===== src/rtl/riskow_bus_pkg.sv =====
// rtl/riskow_bus_pkg.sv - shared types and constants for the CPU bus arbiter
package riskow_bus_pkg;

  localparam int WAIT_CNT_W = 4;
  localparam int BUS_W      = 32;

  typedef enum logic [1:0] {
    IDLE,
    ACCESS,
    RESP
  } busState_t;

  typedef enum logic {
    GRANT_FETCH,
    GRANT_DATA
  } grant_t;

endpackage


===== src/rtl/bus_arbiter_if.sv =====
// rtl/bus_arbiter_if.sv - requester and memory-side signals of the CPU bus arbiter
interface bus_arbiter_if import riskow_bus_pkg::*; #(
  parameter int DATA_WIDTH = BUS_W
);

  logic                  ifReq;
  logic [DATA_WIDTH-1:0] ifAddr;
  logic [DATA_WIDTH-1:0] ifData;
  logic                  ifAck;
  logic                  dReq;
  logic                  dWe;
  logic [DATA_WIDTH-1:0] dAddr;
  logic [DATA_WIDTH-1:0] dWdata;
  logic [DATA_WIDTH-1:0] dRdata;
  logic                  dAck;
  logic [DATA_WIDTH-1:0] dataIn;
  logic [DATA_WIDTH-1:0] dataOut;
  logic [DATA_WIDTH-1:0] address;
  logic                  busWriteEnable;
  logic                  busy;

  // master: decoder requesters plus the memory read-data source
  modport master (
    output ifReq, ifAddr, dReq, dWe, dAddr, dWdata, dataIn,
    input  ifData, ifAck, dRdata, dAck, dataOut, address, busWriteEnable, busy
  );

  modport slave (
    input  ifReq, ifAddr, dReq, dWe, dAddr, dWdata, dataIn,
    output ifData, ifAck, dRdata, dAck, dataOut, address, busWriteEnable, busy
  );

endinterface


===== src/rtl/bus_grant_select.sv =====
// rtl/bus_grant_select.sv - picks the winning requester; ARB_ROUND_ROBIN_EN enables alternating ties
module bus_grant_select import riskow_bus_pkg::*; (
  input  logic   ifReq,
  input  logic   dReq,
`ifdef ARB_ROUND_ROBIN_EN
  input  grant_t lastGrant,
`endif
  output logic   anyReq,
  output grant_t winner
);

  always_comb begin
    anyReq = ifReq | dReq;
    winner = GRANT_DATA;
`ifdef ARB_ROUND_ROBIN_EN
    if (ifReq && dReq) begin
      winner = (lastGrant == GRANT_DATA) ? GRANT_FETCH : GRANT_DATA;
    end else if (ifReq) begin
      winner = GRANT_FETCH;
    end
`else
    if (ifReq && !dReq) begin
      winner = GRANT_FETCH;
    end
`endif
  end

endmodule


===== src/rtl/bus_arbiter.sv =====
// rtl/bus_arbiter.sv - shares the CPU memory bus between fetch and load/store paths
// Optional macro ARB_ROUND_ROBIN_EN turns tie-breaking into round robin.
module bus_arbiter import riskow_bus_pkg::*; #(
  parameter int WAIT_CYCLES = 1,
  parameter int DATA_WIDTH  = BUS_W
) (
  input logic         clk,
  input logic         reset,
  bus_arbiter_if.slave bus
);

  localparam logic [WAIT_CNT_W-1:0] WAIT_LOAD = WAIT_CNT_W'(WAIT_CYCLES);

  busState_t             state;
  logic [WAIT_CNT_W-1:0] waitCnt;
  grant_t                grantQ;
  logic [DATA_WIDTH-1:0] addressQ;
  logic [DATA_WIDTH-1:0] dataOutQ;
  logic                  bweQ;
  logic                  ifAckQ;
  logic                  dAckQ;
  logic [DATA_WIDTH-1:0] ifDataQ;
  logic [DATA_WIDTH-1:0] dRdataQ;
  logic                  busyQ;
  logic                  anyReq;
  grant_t                winner;
`ifdef ARB_ROUND_ROBIN_EN
  grant_t                lastGrant;
`endif

  bus_grant_select uGrant (
    .ifReq     (bus.ifReq),
    .dReq      (bus.dReq),
`ifdef ARB_ROUND_ROBIN_EN
    .lastGrant (lastGrant),
`endif
    .anyReq    (anyReq),
    .winner    (winner)
  );

  always_ff @(posedge clk or posedge reset) begin
    if (reset) begin
      state    <= IDLE;
      waitCnt  <= '0;
      grantQ   <= GRANT_DATA;
      addressQ <= '0;
      dataOutQ <= '0;
      bweQ     <= 1'b0;
      ifAckQ   <= 1'b0;
      dAckQ    <= 1'b0;
      ifDataQ  <= '0;
      dRdataQ  <= '0;
      busyQ    <= 1'b0;
`ifdef ARB_ROUND_ROBIN_EN
      lastGrant <= GRANT_DATA;
`endif
    end else begin
      ifAckQ <= 1'b0;
      dAckQ  <= 1'b0;
      case (state)
        IDLE: begin
          if (anyReq) begin
            // the bus outputs themselves act as the latched request, so later
            // requester activity cannot disturb the access in flight
            grantQ   <= winner;
            addressQ <= (winner == GRANT_DATA) ? bus.dAddr : bus.ifAddr;
            dataOutQ <= (winner == GRANT_DATA && bus.dWe) ? bus.dWdata : '0;
            bweQ     <= (winner == GRANT_DATA) && bus.dWe;
            waitCnt  <= WAIT_LOAD;
            busyQ    <= 1'b1;
            state    <= ACCESS;
`ifdef ARB_ROUND_ROBIN_EN
            lastGrant <= winner;
`endif
          end
        end
        ACCESS: begin
          if (waitCnt == '0) begin
            if (grantQ == GRANT_DATA) begin
              dRdataQ <= bus.dataIn;
              dAckQ   <= 1'b1;
            end else begin
              ifDataQ <= bus.dataIn;
              ifAckQ  <= 1'b1;
            end
            bweQ     <= 1'b0;
            dataOutQ <= '0;
            state    <= RESP;
          end else begin
            waitCnt <= waitCnt - 1'b1;
          end
        end
        RESP: begin
          busyQ <= 1'b0;
          state <= IDLE;
        end
        default: begin
          busyQ <= 1'b0;
          bweQ  <= 1'b0;
          state <= IDLE;
        end
      endcase
    end
  end

  assign bus.address        = addressQ;
  assign bus.dataOut        = dataOutQ;
  assign bus.busWriteEnable = bweQ;
  assign bus.ifAck          = ifAckQ;
  assign bus.dAck           = dAckQ;
  assign bus.ifData         = ifDataQ;
  assign bus.dRdata         = dRdataQ;
  assign bus.busy           = busyQ;

endmodule


===== src/flat_wrapper.sv =====
// flat-port wrapper written by rule: the top's interface ports become plain ports
module bus_arbiter_flat import riskow_bus_pkg::*;
#(
  parameter int WAIT_CYCLES = 1,
  parameter int DATA_WIDTH  = BUS_W
)
  (clk, reset, bus_ifReq, bus_ifAddr, bus_dReq, bus_dWe, bus_dAddr, bus_dWdata, bus_dataIn, bus_ifData, bus_ifAck, bus_dRdata, bus_dAck, bus_dataOut, bus_address, bus_busWriteEnable, bus_busy);
  bus_arbiter_if #(.DATA_WIDTH(DATA_WIDTH)) bus_i ();
  input logic clk;
  input logic reset;
  input wire logic [$bits(bus_i.ifReq)-1:0] bus_ifReq;
  input wire logic [$bits(bus_i.ifAddr)-1:0] bus_ifAddr;
  input wire logic [$bits(bus_i.dReq)-1:0] bus_dReq;
  input wire logic [$bits(bus_i.dWe)-1:0] bus_dWe;
  input wire logic [$bits(bus_i.dAddr)-1:0] bus_dAddr;
  input wire logic [$bits(bus_i.dWdata)-1:0] bus_dWdata;
  input wire logic [$bits(bus_i.dataIn)-1:0] bus_dataIn;
  output wire logic [$bits(bus_i.ifData)-1:0] bus_ifData;
  output wire logic [$bits(bus_i.ifAck)-1:0] bus_ifAck;
  output wire logic [$bits(bus_i.dRdata)-1:0] bus_dRdata;
  output wire logic [$bits(bus_i.dAck)-1:0] bus_dAck;
  output wire logic [$bits(bus_i.dataOut)-1:0] bus_dataOut;
  output wire logic [$bits(bus_i.address)-1:0] bus_address;
  output wire logic [$bits(bus_i.busWriteEnable)-1:0] bus_busWriteEnable;
  output wire logic [$bits(bus_i.busy)-1:0] bus_busy;
  assign bus_i.ifReq = bus_ifReq;
  assign bus_i.ifAddr = bus_ifAddr;
  assign bus_i.dReq = bus_dReq;
  assign bus_i.dWe = bus_dWe;
  assign bus_i.dAddr = bus_dAddr;
  assign bus_i.dWdata = bus_dWdata;
  assign bus_i.dataIn = bus_dataIn;
  assign bus_ifData = bus_i.ifData;
  assign bus_ifAck = bus_i.ifAck;
  assign bus_dRdata = bus_i.dRdata;
  assign bus_dAck = bus_i.dAck;
  assign bus_dataOut = bus_i.dataOut;
  assign bus_address = bus_i.address;
  assign bus_busWriteEnable = bus_i.busWriteEnable;
  assign bus_busy = bus_i.busy;
  bus_arbiter #(.WAIT_CYCLES(WAIT_CYCLES), .DATA_WIDTH(DATA_WIDTH)) u_core (.clk(clk), .reset(reset), .bus(bus_i));
endmodule

===== config.mk =====
export PLATFORM = asap7
export DESIGN_NAME = bus_arbiter_flat
export DESIGN_NICKNAME = d
export VERILOG_FILES = /design/src/rtl/riskow_bus_pkg.sv /design/src/rtl/bus_arbiter_if.sv /design/src/rtl/bus_grant_select.sv /design/src/rtl/bus_arbiter.sv /design/src/flat_wrapper.sv
export SDC_FILE = /design/constraint.sdc
export NUM_CORES = 1
export LEC_CHECK = 0
export BUFFER_PORTS_ARGS = -buffer_cell BUFx2_ASAP7_75t_R
export CAP_MARGIN = 15
export CORE_MARGIN = 2
export CORE_UTILIZATION = 50
export CORNER = BC
export CTS_CLUSTER_DIAMETER = 5
export DETAILED_ROUTE_END_ITERATION = 6
export GPL_TIMING_DRIVEN = 0
export PLACE_DENSITY = 0.79
export SLEW_MARGIN = 10
export SYNTH_ARGS = -nofsm -noshare
export SYNTH_HDL_FRONTEND = slang
export SYNTH_SLANG_ARGS = --single-unit

===== constraint.sdc =====
# times in ps, capacitances in fF
create_clock -name clk -period 609 [get_ports clk]
set_input_delay 121.8 -clock clk [delete_from_list [all_inputs] [get_ports clk]]
set_output_delay 121.8 -clock clk [all_outputs]
set_load 0.5 [all_outputs]

==> results of run 1 <==
[cells in the mapped netlist (all sizes together) (3+ instances only)]
cell type / count
AND5: 64
NOR2: 33
OA21: 3
BUF: 63
AND2: 3
AO31: 31
DFFASRHQN: 139
NAND2: 5
AO21: 34
INV: 176
OR2: 33
AND3: 5
AND4: 3
AO32: 32
AOI21: 65
[stage by stage]
step	util (%)	area [um2]	total power (W)	hold WS, ps	instances
global placement	65.9	133	0.00154	39.2	1207
CTS	68.7	139	0.00190	39.8	1241
detailed placement	66.2	133	0.00155	39.4	1209
finish	68.7	139	0.00189	39.5	1241
floorplan	-	111	0.00127	38.2	840
global route	68.7	139	0.00196	40.6	1241
[power groups by stage]
stage | Clock (W) | Combinational (W) | Sequential (W)
2_1_floorplan | 0 | 0.000614 | 0.000659
3_3_place_gp | 0 | 0.000870 | 0.000674
3_5_place_dp | 0 | 0.000883 | 0.000670
4_1_cts | 0.000350 | 0.000884 | 0.000664
5_1_grt | 0.000361 | 0.000924 | 0.000672
6_report | 0.000348 | 0.000875 | 0.000664
[worst register-to-register path: stages (launching register included)]
cell	delay, ps
DFFASRHQNx1	61
OA211x2	40
BUFx3	17
BUFx3	23
NOR2x1	18
AO31x2	20
[metal layers]
metal | up-vias | share of wire, %
M4 | 175 | 15
M7 | - | 0
M5 | 2 | 8.6
M3 | 601 | 43
M1 | 3067 | -
M2 | 4328 | 34
M6 | 0 | 0
[cells by family after synthesis]
group,Yosys count,synth area share [%]
AND/OR/NAND/NOR,152,14.6
other,1,0.0418
buffers and inverters,239,13.2
AO/OA/AOI/OAI,171,21.7
flip-flops,139,50.4
[path summary, 6_finish.rpt]
kind                                                 endpoint  cells past startpoint                         startpoint
setup / recovery                               bus_ifData[27]                      2  u_core.bus.ifData[27]$_DFFE_PP0P_
hold / removal              u_core.bus.dRdata[11]$_DFFE_PP0P_                      1  u_core.bus.dRdata[11]$_DFFE_PP0P_
setup reg to reg           u_core.bus.address[15]$_DFFE_PP0P_                      5        u_core.state[0]$_DFFE_PP0P_
hold reg to reg             u_core.bus.dRdata[11]$_DFFE_PP0P_                      1  u_core.bus.dRdata[11]$_DFFE_PP0P_
max in group asynchronous           u_core.grantQ$_DFFE_PP1P_                      4                              reset
min in group asynchronous  u_core.bus.dataOut[12]$_DFFE_PP0P_                      2                              reset
[flip-flops by register name (all words and copies together), names as in the netlist]
name and count:
u_core.state 2, u_core.bus.dRdata 32, u_core.bus.busy 1, u_core.bus.ifData 32
u_core.bus.dataOut 32, u_core.grantQ 1, u_core.bus.dAck 1, u_core.bus.busWriteEnable 1
u_core.waitCnt 4, u_core.bus.ifAck 1, u_core.bus.address 32
[area by class of cell]
cell class	instances	area [um2]	area share [%]
Buffer	63	6.08	4.39
Clock buffer	21	4.08	2.95
Timing Repair Buffer	265	19.8	14.3
Tie cell	139	6.08	4.39
Clock inverter	11	0.991	0.716
Sequential cell	139	52.7	38.0
Multi-Input combinational cell	323	38.0	27.4
Tap cell	104	3.03	2.19
Inverter	176	7.76	5.60
==> flow_summary.ini, run 1 <==
[outcome]
run_status = finished, final reports clean

[floorplan]
design.portCount = 265
rows = 52
fp.dieW_um = 18.5
effective_utilization_at_floorplan_pct = 51.9
die_height_um = 18.5
core_area_um2 = 202
fp.dieArea_um2 = 341

[synth]
syn_area_um2 = 105
synth_top_flop_cell = DFFASRHQNx1
syn_area_per_cell_um2 = 0.149
yosys.area.top_type = DFFASRHQNx1
ys_warn_count = 1
synth_seq_area_share_pct = 50.4
yosys.cell_types.count = 30
synth-seq-cells = 139
synth.top_cell.area_share_pct = 50.4
netlist_top_cells_area = DFFASRHQNx1, INVx1, AOI21x1, AND5x1, AO31x2
synth_cells = 702
postSynth.asyncResetShare_pct = 100

[cells_and_area]
final_common_cell = BUFx2
finish.net_count = 1257
areaGrowthSynthToFinish_pct = 32.5
drive_gt1_share_pct = 38.3
mostFrequentLayoutCells = BUFx2, INVx1, DFFASRHQNx1, TIEHIx1, AOI21x1
antenna_cells_inserted = 0
final.fill_count = 1093

[detailed_routing]
m3RoutedLength_um = 1200
detail_route.drc_violations = 0
vias = 8173
routed_wl_um = 2780
m4WireLength_um = 406
firstDrtPassIters = 3
post_drt_wl_per_cell_um = 2.24
detailed_routing_wirelength_on_m2_um = 933
dr.first_iter.drc_count = 171
ant_nets = 0
vias_per_cell = 6.59

[grt]
vias_in_the_first_global_route = 7754
grt.total_usage_pct = 9.70
gr-usage-m3_pct = 17.3
use_m4_pct = 5.89
grt_pass1_wl_um = 4230
grt_max_degree = 56
grt.m2_usage_pct = 19.6
globalRouteOverflowTotal = 0
grt.busiest_layer = M2

[setup_path]
reg2reg_setup_slack_ps = 416
worstSetupEndpointType = output port
timing.critical_path.arrival_ps = 134
chain_of_cells_forming_the_critical_path = INVx1 -> BUFx2
crit_family = flip-flops
critical_path.slowest_cell = DFFASRHQNx1
critical_path_buf_inv_count = 2
cp_data_required_time_ps = 487
timing.critical_path.fanout_max = 2
worstSetupStartpointType = flop
crit_path_max_incr_delay_ps = 48
timing_worst_setup_path_type = flop to output port

[placement]
dpl_worst_slack_ps = 354
hpwl_um = 2230
finalWeightedCongestion = 0.584
port-buffer-count = 263

[power]
p_leak_nw = 64.9
cellInternalPower_w = 0.00118
pwr_per_cell_area_nw_per_um2 = 13600
vdd.ir_drop.worst_mv = 3.58
clock_power_share_pct = 18.4
p_sw_share_pct = 37.5
pwr-share-comb_pct = 46.4
net-switching-power_w = 0.000707
seq_power_share_pct = 35.2

[clock_tree]
clkSlewWorstSetupHoldPaths_ps = 13
tritoncts.num_buffers = 17
cts_max_level = 4
post_cts_hold_buffer_count = 0
tritoncts_clock_tree = built
cts_post_setup_buffers_inserted = 0
cts_root_cell = BUFx4
clock_sink_count = 139
clock_path_buffers = 2
worstSkewPairLatency_ps = 62
post_cts.resized_instances = 0

[timing]
setup-tns-final_ps = 0
final_number_of_max_transition_violations = 0
maxClockFrequency_mhz = 3910
post-route-min-period_ps = 256
tightestPinTransition_ps = 93.3
final-setup-viol-count = 0
final_hold_viol_count = 0
clock-skew-final_ps = 3.53
period_share_pct = 42.0
rsz0062_at_grt = no
post-route-worst-setup-slack_ps = 353
max-slew-margin-rel_pct = 70.8

[min_path]
worst_hold_path_type = flop to flop

[job]
drv.max_cap_violation_count = 0
No activity file was read; power rests on OpenSTA's default activity.
==> run 2, diff against run 1 <==
--- a/config.mk
+++ b/config.mk
@@ -5,6 +5,7 @@
 export SDC_FILE = /design/constraint.sdc
 export NUM_CORES = 1
 export LEC_CHECK = 0
+export ABC_AREA = 1
 export BUFFER_PORTS_ARGS = -buffer_cell BUFx2_ASAP7_75t_R
 export CAP_MARGIN = 15
 export CORE_MARGIN = 2
==> constraint.sdc (replaced) <==
# times in ps, capacitances in fF
create_clock -name clk -period 265 [get_ports clk]
set_input_delay 53 -clock clk [delete_from_list [all_inputs] [get_ports clk]]
set_output_delay 53 -clock clk [all_outputs]
set_load 0.5 [all_outputs]
==> flow_summary.ini, run 2 <==
[floorplan]
core_area_um2 = 214
die_height_um = 18.8
rows = 54
design.portCount = 265
fp.dieW_um = 18.8
effective_utilization_at_floorplan_pct = 51.1
fp.dieArea_um2 = 353

[timing]
tightestPinTransition_ps = 114
final-setup-viol-count = 0
maxClockFrequency_mhz = 5110
finalHoldWorstSlack_ps = 2.78
post-route-worst-setup-slack_ps = 69.4
clock-skew-final_ps = 3.71
rsz0062_at_grt = no
period_share_pct = 73.8
final_hold_viol_count = 0
post-route-min-period_ps = 196
final_number_of_max_transition_violations = 0
max-slew-margin-rel_pct = 64.4

[setup_path]
critical_path.slowest_cell = DFFASRHQNx1
worstSetupPathDepth = 7
crit_family = flip-flops
cp_data_required_time_ps = 312
ff2ff_path_depth = 7
worstSetupStartpointType = flop
crit_path_frequent_cell = BUFx12f
crit_path_max_incr_delay_ps = 58
worstSetupEndpointType = flop
critical_path_buf_inv_count = 3
timing.critical_path.fanout_max = 10
timing.critical_path.arrival_ps = 243
chain_of_cells_forming_the_critical_path = INVx2 -> NOR2x2 -> NAND2x2 -> BUFx12f -> BUFx12f -> OAI21x1 -> NAND2x1
timing_worst_setup_path_type = flop to flop

[min_path]
worst_hold_path_type = input pin to async pin

[clock_tree]
clkSlewWorstSetupHoldPaths_ps = 12
clock_path_buffers = 2
worstSkewPairLatency_ps = 62
post_cts_hold_buffer_count = 0
tritoncts_clock_tree = built
cts_post_setup_buffers_inserted = 0
cts_root_cell = BUFx4
post_cts.resized_instances = 0
clock_sink_count = 139
tritoncts.num_buffers = 17
cts_max_level = 4

[synth]
synth_top_flop_cell = DFFASRHQNx1
netlist_top_cells_area = DFFASRHQNx1, OAI21x1, NAND3x1, NAND2x1, INVx1
syn_area_per_cell_um2 = 0.152
synth_seq_area_share_pct = 48.2
synth_cells = 720
postSynth.asyncResetShare_pct = 100
leading_cell_type_by_number_of_instances_after_synthesis = INVx1
syn_area_um2 = 109
yosys.area.top_type = DFFASRHQNx1
synth.top_cell.area_share_pct = 48.2
netlist_top_cells_count = INVx1, DFFASRHQNx1, OAI21x1
yosys.cell_types.count = 21
ys_warn_count = 1
synth-seq-cells = 139

[detailed_routing]
vias = 7968
ant_nets = 0
vias_per_cell = 6.27
dr.first_iter.drc_count = 132
firstDrtPassIters = 4
detail_route.drc_violations = 0
routed_wl_um = 2680
post_drt_wl_per_cell_um = 2.11

[grt]
grt.total_usage_pct = 9.13
globalRouteOverflowTotal = 0
vias_in_the_first_global_route = 7408
grt_pass1_wl_um = 4080
grt_max_degree = 39

[cells_and_area]
final.fill_count = 1167
post-route-cell-area_um2 = 145
finish.net_count = 1283
drive_gt1_share_pct = 31.7
mostFrequentLayoutCells = BUFx2, INVx1, DFFASRHQNx1, TIEHIx1, OAI21x1
final_common_cell = BUFx2
final_core_utilization_pct = 67.7
areaGrowthSynthToFinish_pct = 32.4
antenna_cells_inserted = 0
layout.cells.non_filler = 1271

[placement]
finalWeightedCongestion = 0.547
placedCellCount = 1233
dpl_worst_slack_ps = 74.8
port-buffer-count = 264
hpwl_um = 2150
post_dp_cell_area_um2 = 139

[power]
clock_power_share_pct = 16.7
pwr_per_cell_area_nw_per_um2 = 32800
pwr-share-comb_pct = 51.9
seq_power_share_pct = 31.4
net-switching-power_w = 0.00206
vdd.ir_drop.worst_mv = 12.8
cellInternalPower_w = 0.00270
p_leak_nw = 67.8
p_sw_share_pct = 43.3

[job]
drv.max_cap_violation_count = 0

[outcome]
run_status = finished, final reports clean
==> run 2: cell types whose count changed in the layout (fill, tap and decap cells not counted), moves of 7 or more <==
cell,before,now
NAND2x1,5,104
OAI22x1,1,32
AO21x1,34,3
BUFx2,303,293
AND5x1,64,0
INVx1,174,139
AOI21x1,65,2
BUFx3,7,14
OAI21x1,2,132
NAND3x1,0,66
AO32x1,32,0
BUFx4f,7,0
AO31x2,31,0
OR2x2,33,0
==> run 2: power groups by stage <==
| stage | clock network (W) | registers, W | logic [W] |
|---|---|---|---|
| 3_3_place_gp | 0 | 0.00151 | 0.00247 |
| 4_1_cts | 0.000801 | 0.00149 | 0.00250 |
| 2_1_floorplan | 0 | 0.00149 | 0.00181 |
| 5_1_grt | 0.000828 | 0.00151 | 0.00261 |
| 3_5_place_dp | 0 | 0.00151 | 0.00249 |
| 6_report | 0.000794 | 0.00149 | 0.00247 |
==> run 2: worst paths after layout <==
path,start,to,slack [ps]
max in group asynchronous,reset,u_core.grantQ$_DFFE_PP1P_,147
min reg2reg,u_core.bus.dataOut[6]$_DFFE_PP0P_,u_core.bus.dataOut[6]$_DFFE_PP0P_,38
max,u_core.state[1]$_DFFE_PP0P_,u_core.bus.ifData[24]$_DFFE_PP0P_,69
min,reset,u_core.bus.address[15]$_DFFE_PP0P_,3
max reg2reg,u_core.state[1]$_DFFE_PP0P_,u_core.bus.ifData[24]$_DFFE_PP0P_,69
min in group clk,bus_dWdata[11],u_core.bus.dataOut[11]$_DFFE_PP0P_,3
==> run 2: metal layers <==
metal	up-vias	routed length (um)	global-route usage, %
M4	154	446	5.72
M3	558	1120	15.9
M2	4284	921	20.1
M7	-	0	0
M1	2970	-	-
M6	0	0	0
M5	2	188	3.76
==> run 2: final cells by class <==
cell class	instances	area, um2	area share [%]
sequential	139	52.7	36.4
timing repair buffer	273	20.6	14.2
clock inverter	13	1.91	1.32
tie	139	6.08	4.20
tap	108	3.15	2.17
multi-input combinational	389	45.3	31.3
inverter	143	6.33	4.37
clock buffer	19	3.72	2.57
buffer	48	5.09	3.51
==> run 2: kinds of logic (layout without fill, tap and decap cells) <==
logic type	count (synthesis)	after routing	synth area share [%]
xor+xnor	1	1	0.147
other cells	1	139	0.0400
simple gates	219	219	22.5
flops	139	139	48.2
compound gates	169	169	18.8
buf+inv	191	496	10.4
==> run 2: through the flow <==
| step | TNS (ps) | total power [W] |
|---|---|---|
| global placement | -41.8 | 0.00398 |
| finish | 0 | 0.00475 |
| detailed placement | 0 | 0.00400 |
| CTS | 0 | 0.00480 |
| global route | 0 | 0.00495 |
| floorplan | 0 | 0.00330 |
==> run 3, diff against run 2 <==
--- a/config.mk
+++ b/config.mk
@@ -5,7 +5,7 @@
 export SDC_FILE = /design/constraint.sdc
 export NUM_CORES = 1
 export LEC_CHECK = 0
-export ABC_AREA = 1
+export ABC_AREA = 0
 export BUFFER_PORTS_ARGS = -buffer_cell BUFx2_ASAP7_75t_R
 export CAP_MARGIN = 15
 export CORE_MARGIN = 2
==> constraint.sdc (replaced) <==
# times in ps, capacitances in fF
create_clock -name clk -period 190 [get_ports clk]
set_input_delay 38 -clock clk [delete_from_list [all_inputs] [get_ports clk]]
set_output_delay 38 -clock clk [all_outputs]
set_load 0.5 [all_outputs]
==> flow_summary.ini, run 3 (same netlist as run 1, synthesis figures left out) <==
[timing]
maxClockFrequency_mhz = 5430
final_hold_viol_count = 0
final-setup-viol-count = 0
rsz0062_at_grt = no
period_share_pct = 97.0
max-slew-margin-rel_pct = 70.8
clock-skew-final_ps = 3.46
post-route-min-period_ps = 184
final_number_of_max_transition_violations = 0
tightestPinTransition_ps = 93.4

[floorplan]
core_area_um2 = 202
rows = 52
fp.dieArea_um2 = 341
design.portCount = 265
effective_utilization_at_floorplan_pct = 51.9
die_height_um = 18.5
fp.dieW_um = 18.5

[clock_tree]
clkSlewWorstSetupHoldPaths_ps = 14
cts_max_level = 4
worstSkewPairLatency_ps = 61
cts_root_cell = BUFx4
clock_path_buffers = 2
clock_sink_count = 139
tritoncts_clock_tree = built
post_cts.resized_instances = 0
tritoncts.num_buffers = 17

[setup_path]
worstSetupStartpointType = flop
worstSetupEndpointType = flop
timing.critical_path.arrival_ps = 232
timing.critical_path.fanout_max = 10
timing_worst_setup_path_type = flop to flop
cp_data_required_time_ps = 238

[placement]
hpwl_um = 2270
post_dp_cell_area_um2 = 134
port-buffer-count = 263
placedCellCount = 1210
finalWeightedCongestion = 0.583

[grt]
grt_pass1_wl_um = 4370
grt.total_usage_pct = 9.99
vias_in_the_first_global_route = 8182
grt_max_degree = 42
globalRouteOverflowTotal = 0

[detailed_routing]
ant_nets = 0
vias_per_cell = 6.52
firstDrtPassIters = 7
detail_route.drc_violations = 0
vias = 8747
post_drt_wl_per_cell_um = 2.19
dr.first_iter.drc_count = 229
routed_wl_um = 2940

[power]
pwr_per_cell_area_nw_per_um2 = 42100
vdd.ir_drop.worst_mv = 11.5
design_power_total_w = 0.00618
p_leak_nw = 69.9

[cells_and_area]
antenna_cells_inserted = 0
final.fill_count = 1030
mostFrequentLayoutCells = BUFx2, INVx1, DFFASRHQNx1, TIEHIx1, AOI21x1
final_common_cell = BUFx2
finish.net_count = 1358
layout.cells.non_filler = 1342
post-route-cell-area_um2 = 147
areaGrowthSynthToFinish_pct = 40.3
drive_gt1_share_pct = 43.3

[outcome]
run_status = finished, final reports clean

[job]
drv.max_cap_violation_count = 0

[min_path]
worst_hold_path_type = input pin to flop
[run 3: cell types whose count changed in the layout (fill, tap and decap cells not counted), sizes merged, moves of 32 or more]
| cell | change |
|---|---|
| NAND3 | -66 |
| BUF | +111 |
| AND5 | +64 |
| INV | +32 |
| AOI21 | +63 |
| NAND2 | -105 |
| OR2 | +33 |
| OAI21 | -130 |
| AO32 | +32 |
[run 3: timing repair]
action,4_1_cts,5_1_grt
setup buffers,2,0
hold buffers,67,31
endpoints found under the hold margin,61,24
endpoints found under the setup margin,2,0
[run 3: path summary, 6_finish.rpt]
| path | startpoint | to | slack (ps) | cells past startpoint |
|---|---|---|---|---|
| min in group asynchronous | reset | u_core.bus.dRdata[26]$_DFFE_PP0P_ | 11 | 4 |
| max | u_core.state[0]$_DFFE_PP0P_ | u_core.bus.address[25]$_DFFE_PP0P_ | 6 | 6 |
| max reg2reg | u_core.state[0]$_DFFE_PP0P_ | u_core.bus.address[25]$_DFFE_PP0P_ | 6 | 6 |
| min reg2reg | u_core.bus.dRdata[14]$_DFFE_PP0P_ | u_core.bus.dRdata[14]$_DFFE_PP0P_ | 39 | 1 |
| max in group asynchronous | reset | u_core.grantQ$_DFFE_PP1P_ | 97 | 5 |
| min | bus_ifAddr[29] | u_core.bus.address[29]$_DFFE_PP0P_ | 3 | 3 |
[run 3: layout make-up]
cell class | instances | area (um2) | share of cell area (%)
well taps | 104 | 3.03 | 2.07
flip-flops and latches | 139 | 52.7 | 35.9
multi-input cells | 323 | 38.0 | 25.9
repair buffers | 366 | 27.5 | 18.8
plain buffers | 63 | 6.08 | 4.15
tie cells | 139 | 6.08 | 4.15
clock buffers | 22 | 4.37 | 2.98
clock inverters | 10 | 1.12 | 0.765
inverters | 176 | 7.76 | 5.29
[run 3: routing by layer]
metal	GRT usage, %	wire [um]	up-vias
M6	0	0	2
M3	18.6	1340	738
M4	5.75	428	162
M7	0.116	3	-
M5	5.02	220	2
M1	-	-	3269
M2	20.1	941	4574
[run 3: stage by stage]
| stage | TNS (ps) | hold slack (ps) | utilization (%) | setup WS (ps) |
|---|---|---|---|---|
| 2_1_floorplan | 0 | 38.2 | - | 17.8 |
| 3_3_place_gp | -19.4 | 39.2 | 65.9 | -19.4 |
| 3_5_place_dp | 0 | 39.4 | 66.3 | 1.77 |
| 4_1_cts | 0 | 0.138 | 71.6 | 9.91 |
| 5_1_grt | 0 | 0.0624 | 72.7 | 1.16 |
| 6_report | 0 | 2.51 | 72.7 | 5.78 |
[run 3: critical path: stages, from the launching register on]
cell and delay, ps:
DFFASRHQNx1 52, OA211x2 35, BUFx3 17, BUFx4f 21
NOR2x1 11, AO31x2 19, BUFx2 13
[run 3: power breakdown]
| part | switching (W) | internal, W |
|---|---|---|
| logic | 0.00147 | 0.00143 |
| clock network | 0.000478 | 0.000677 |
| registers | 0.000347 | 0.00177 |
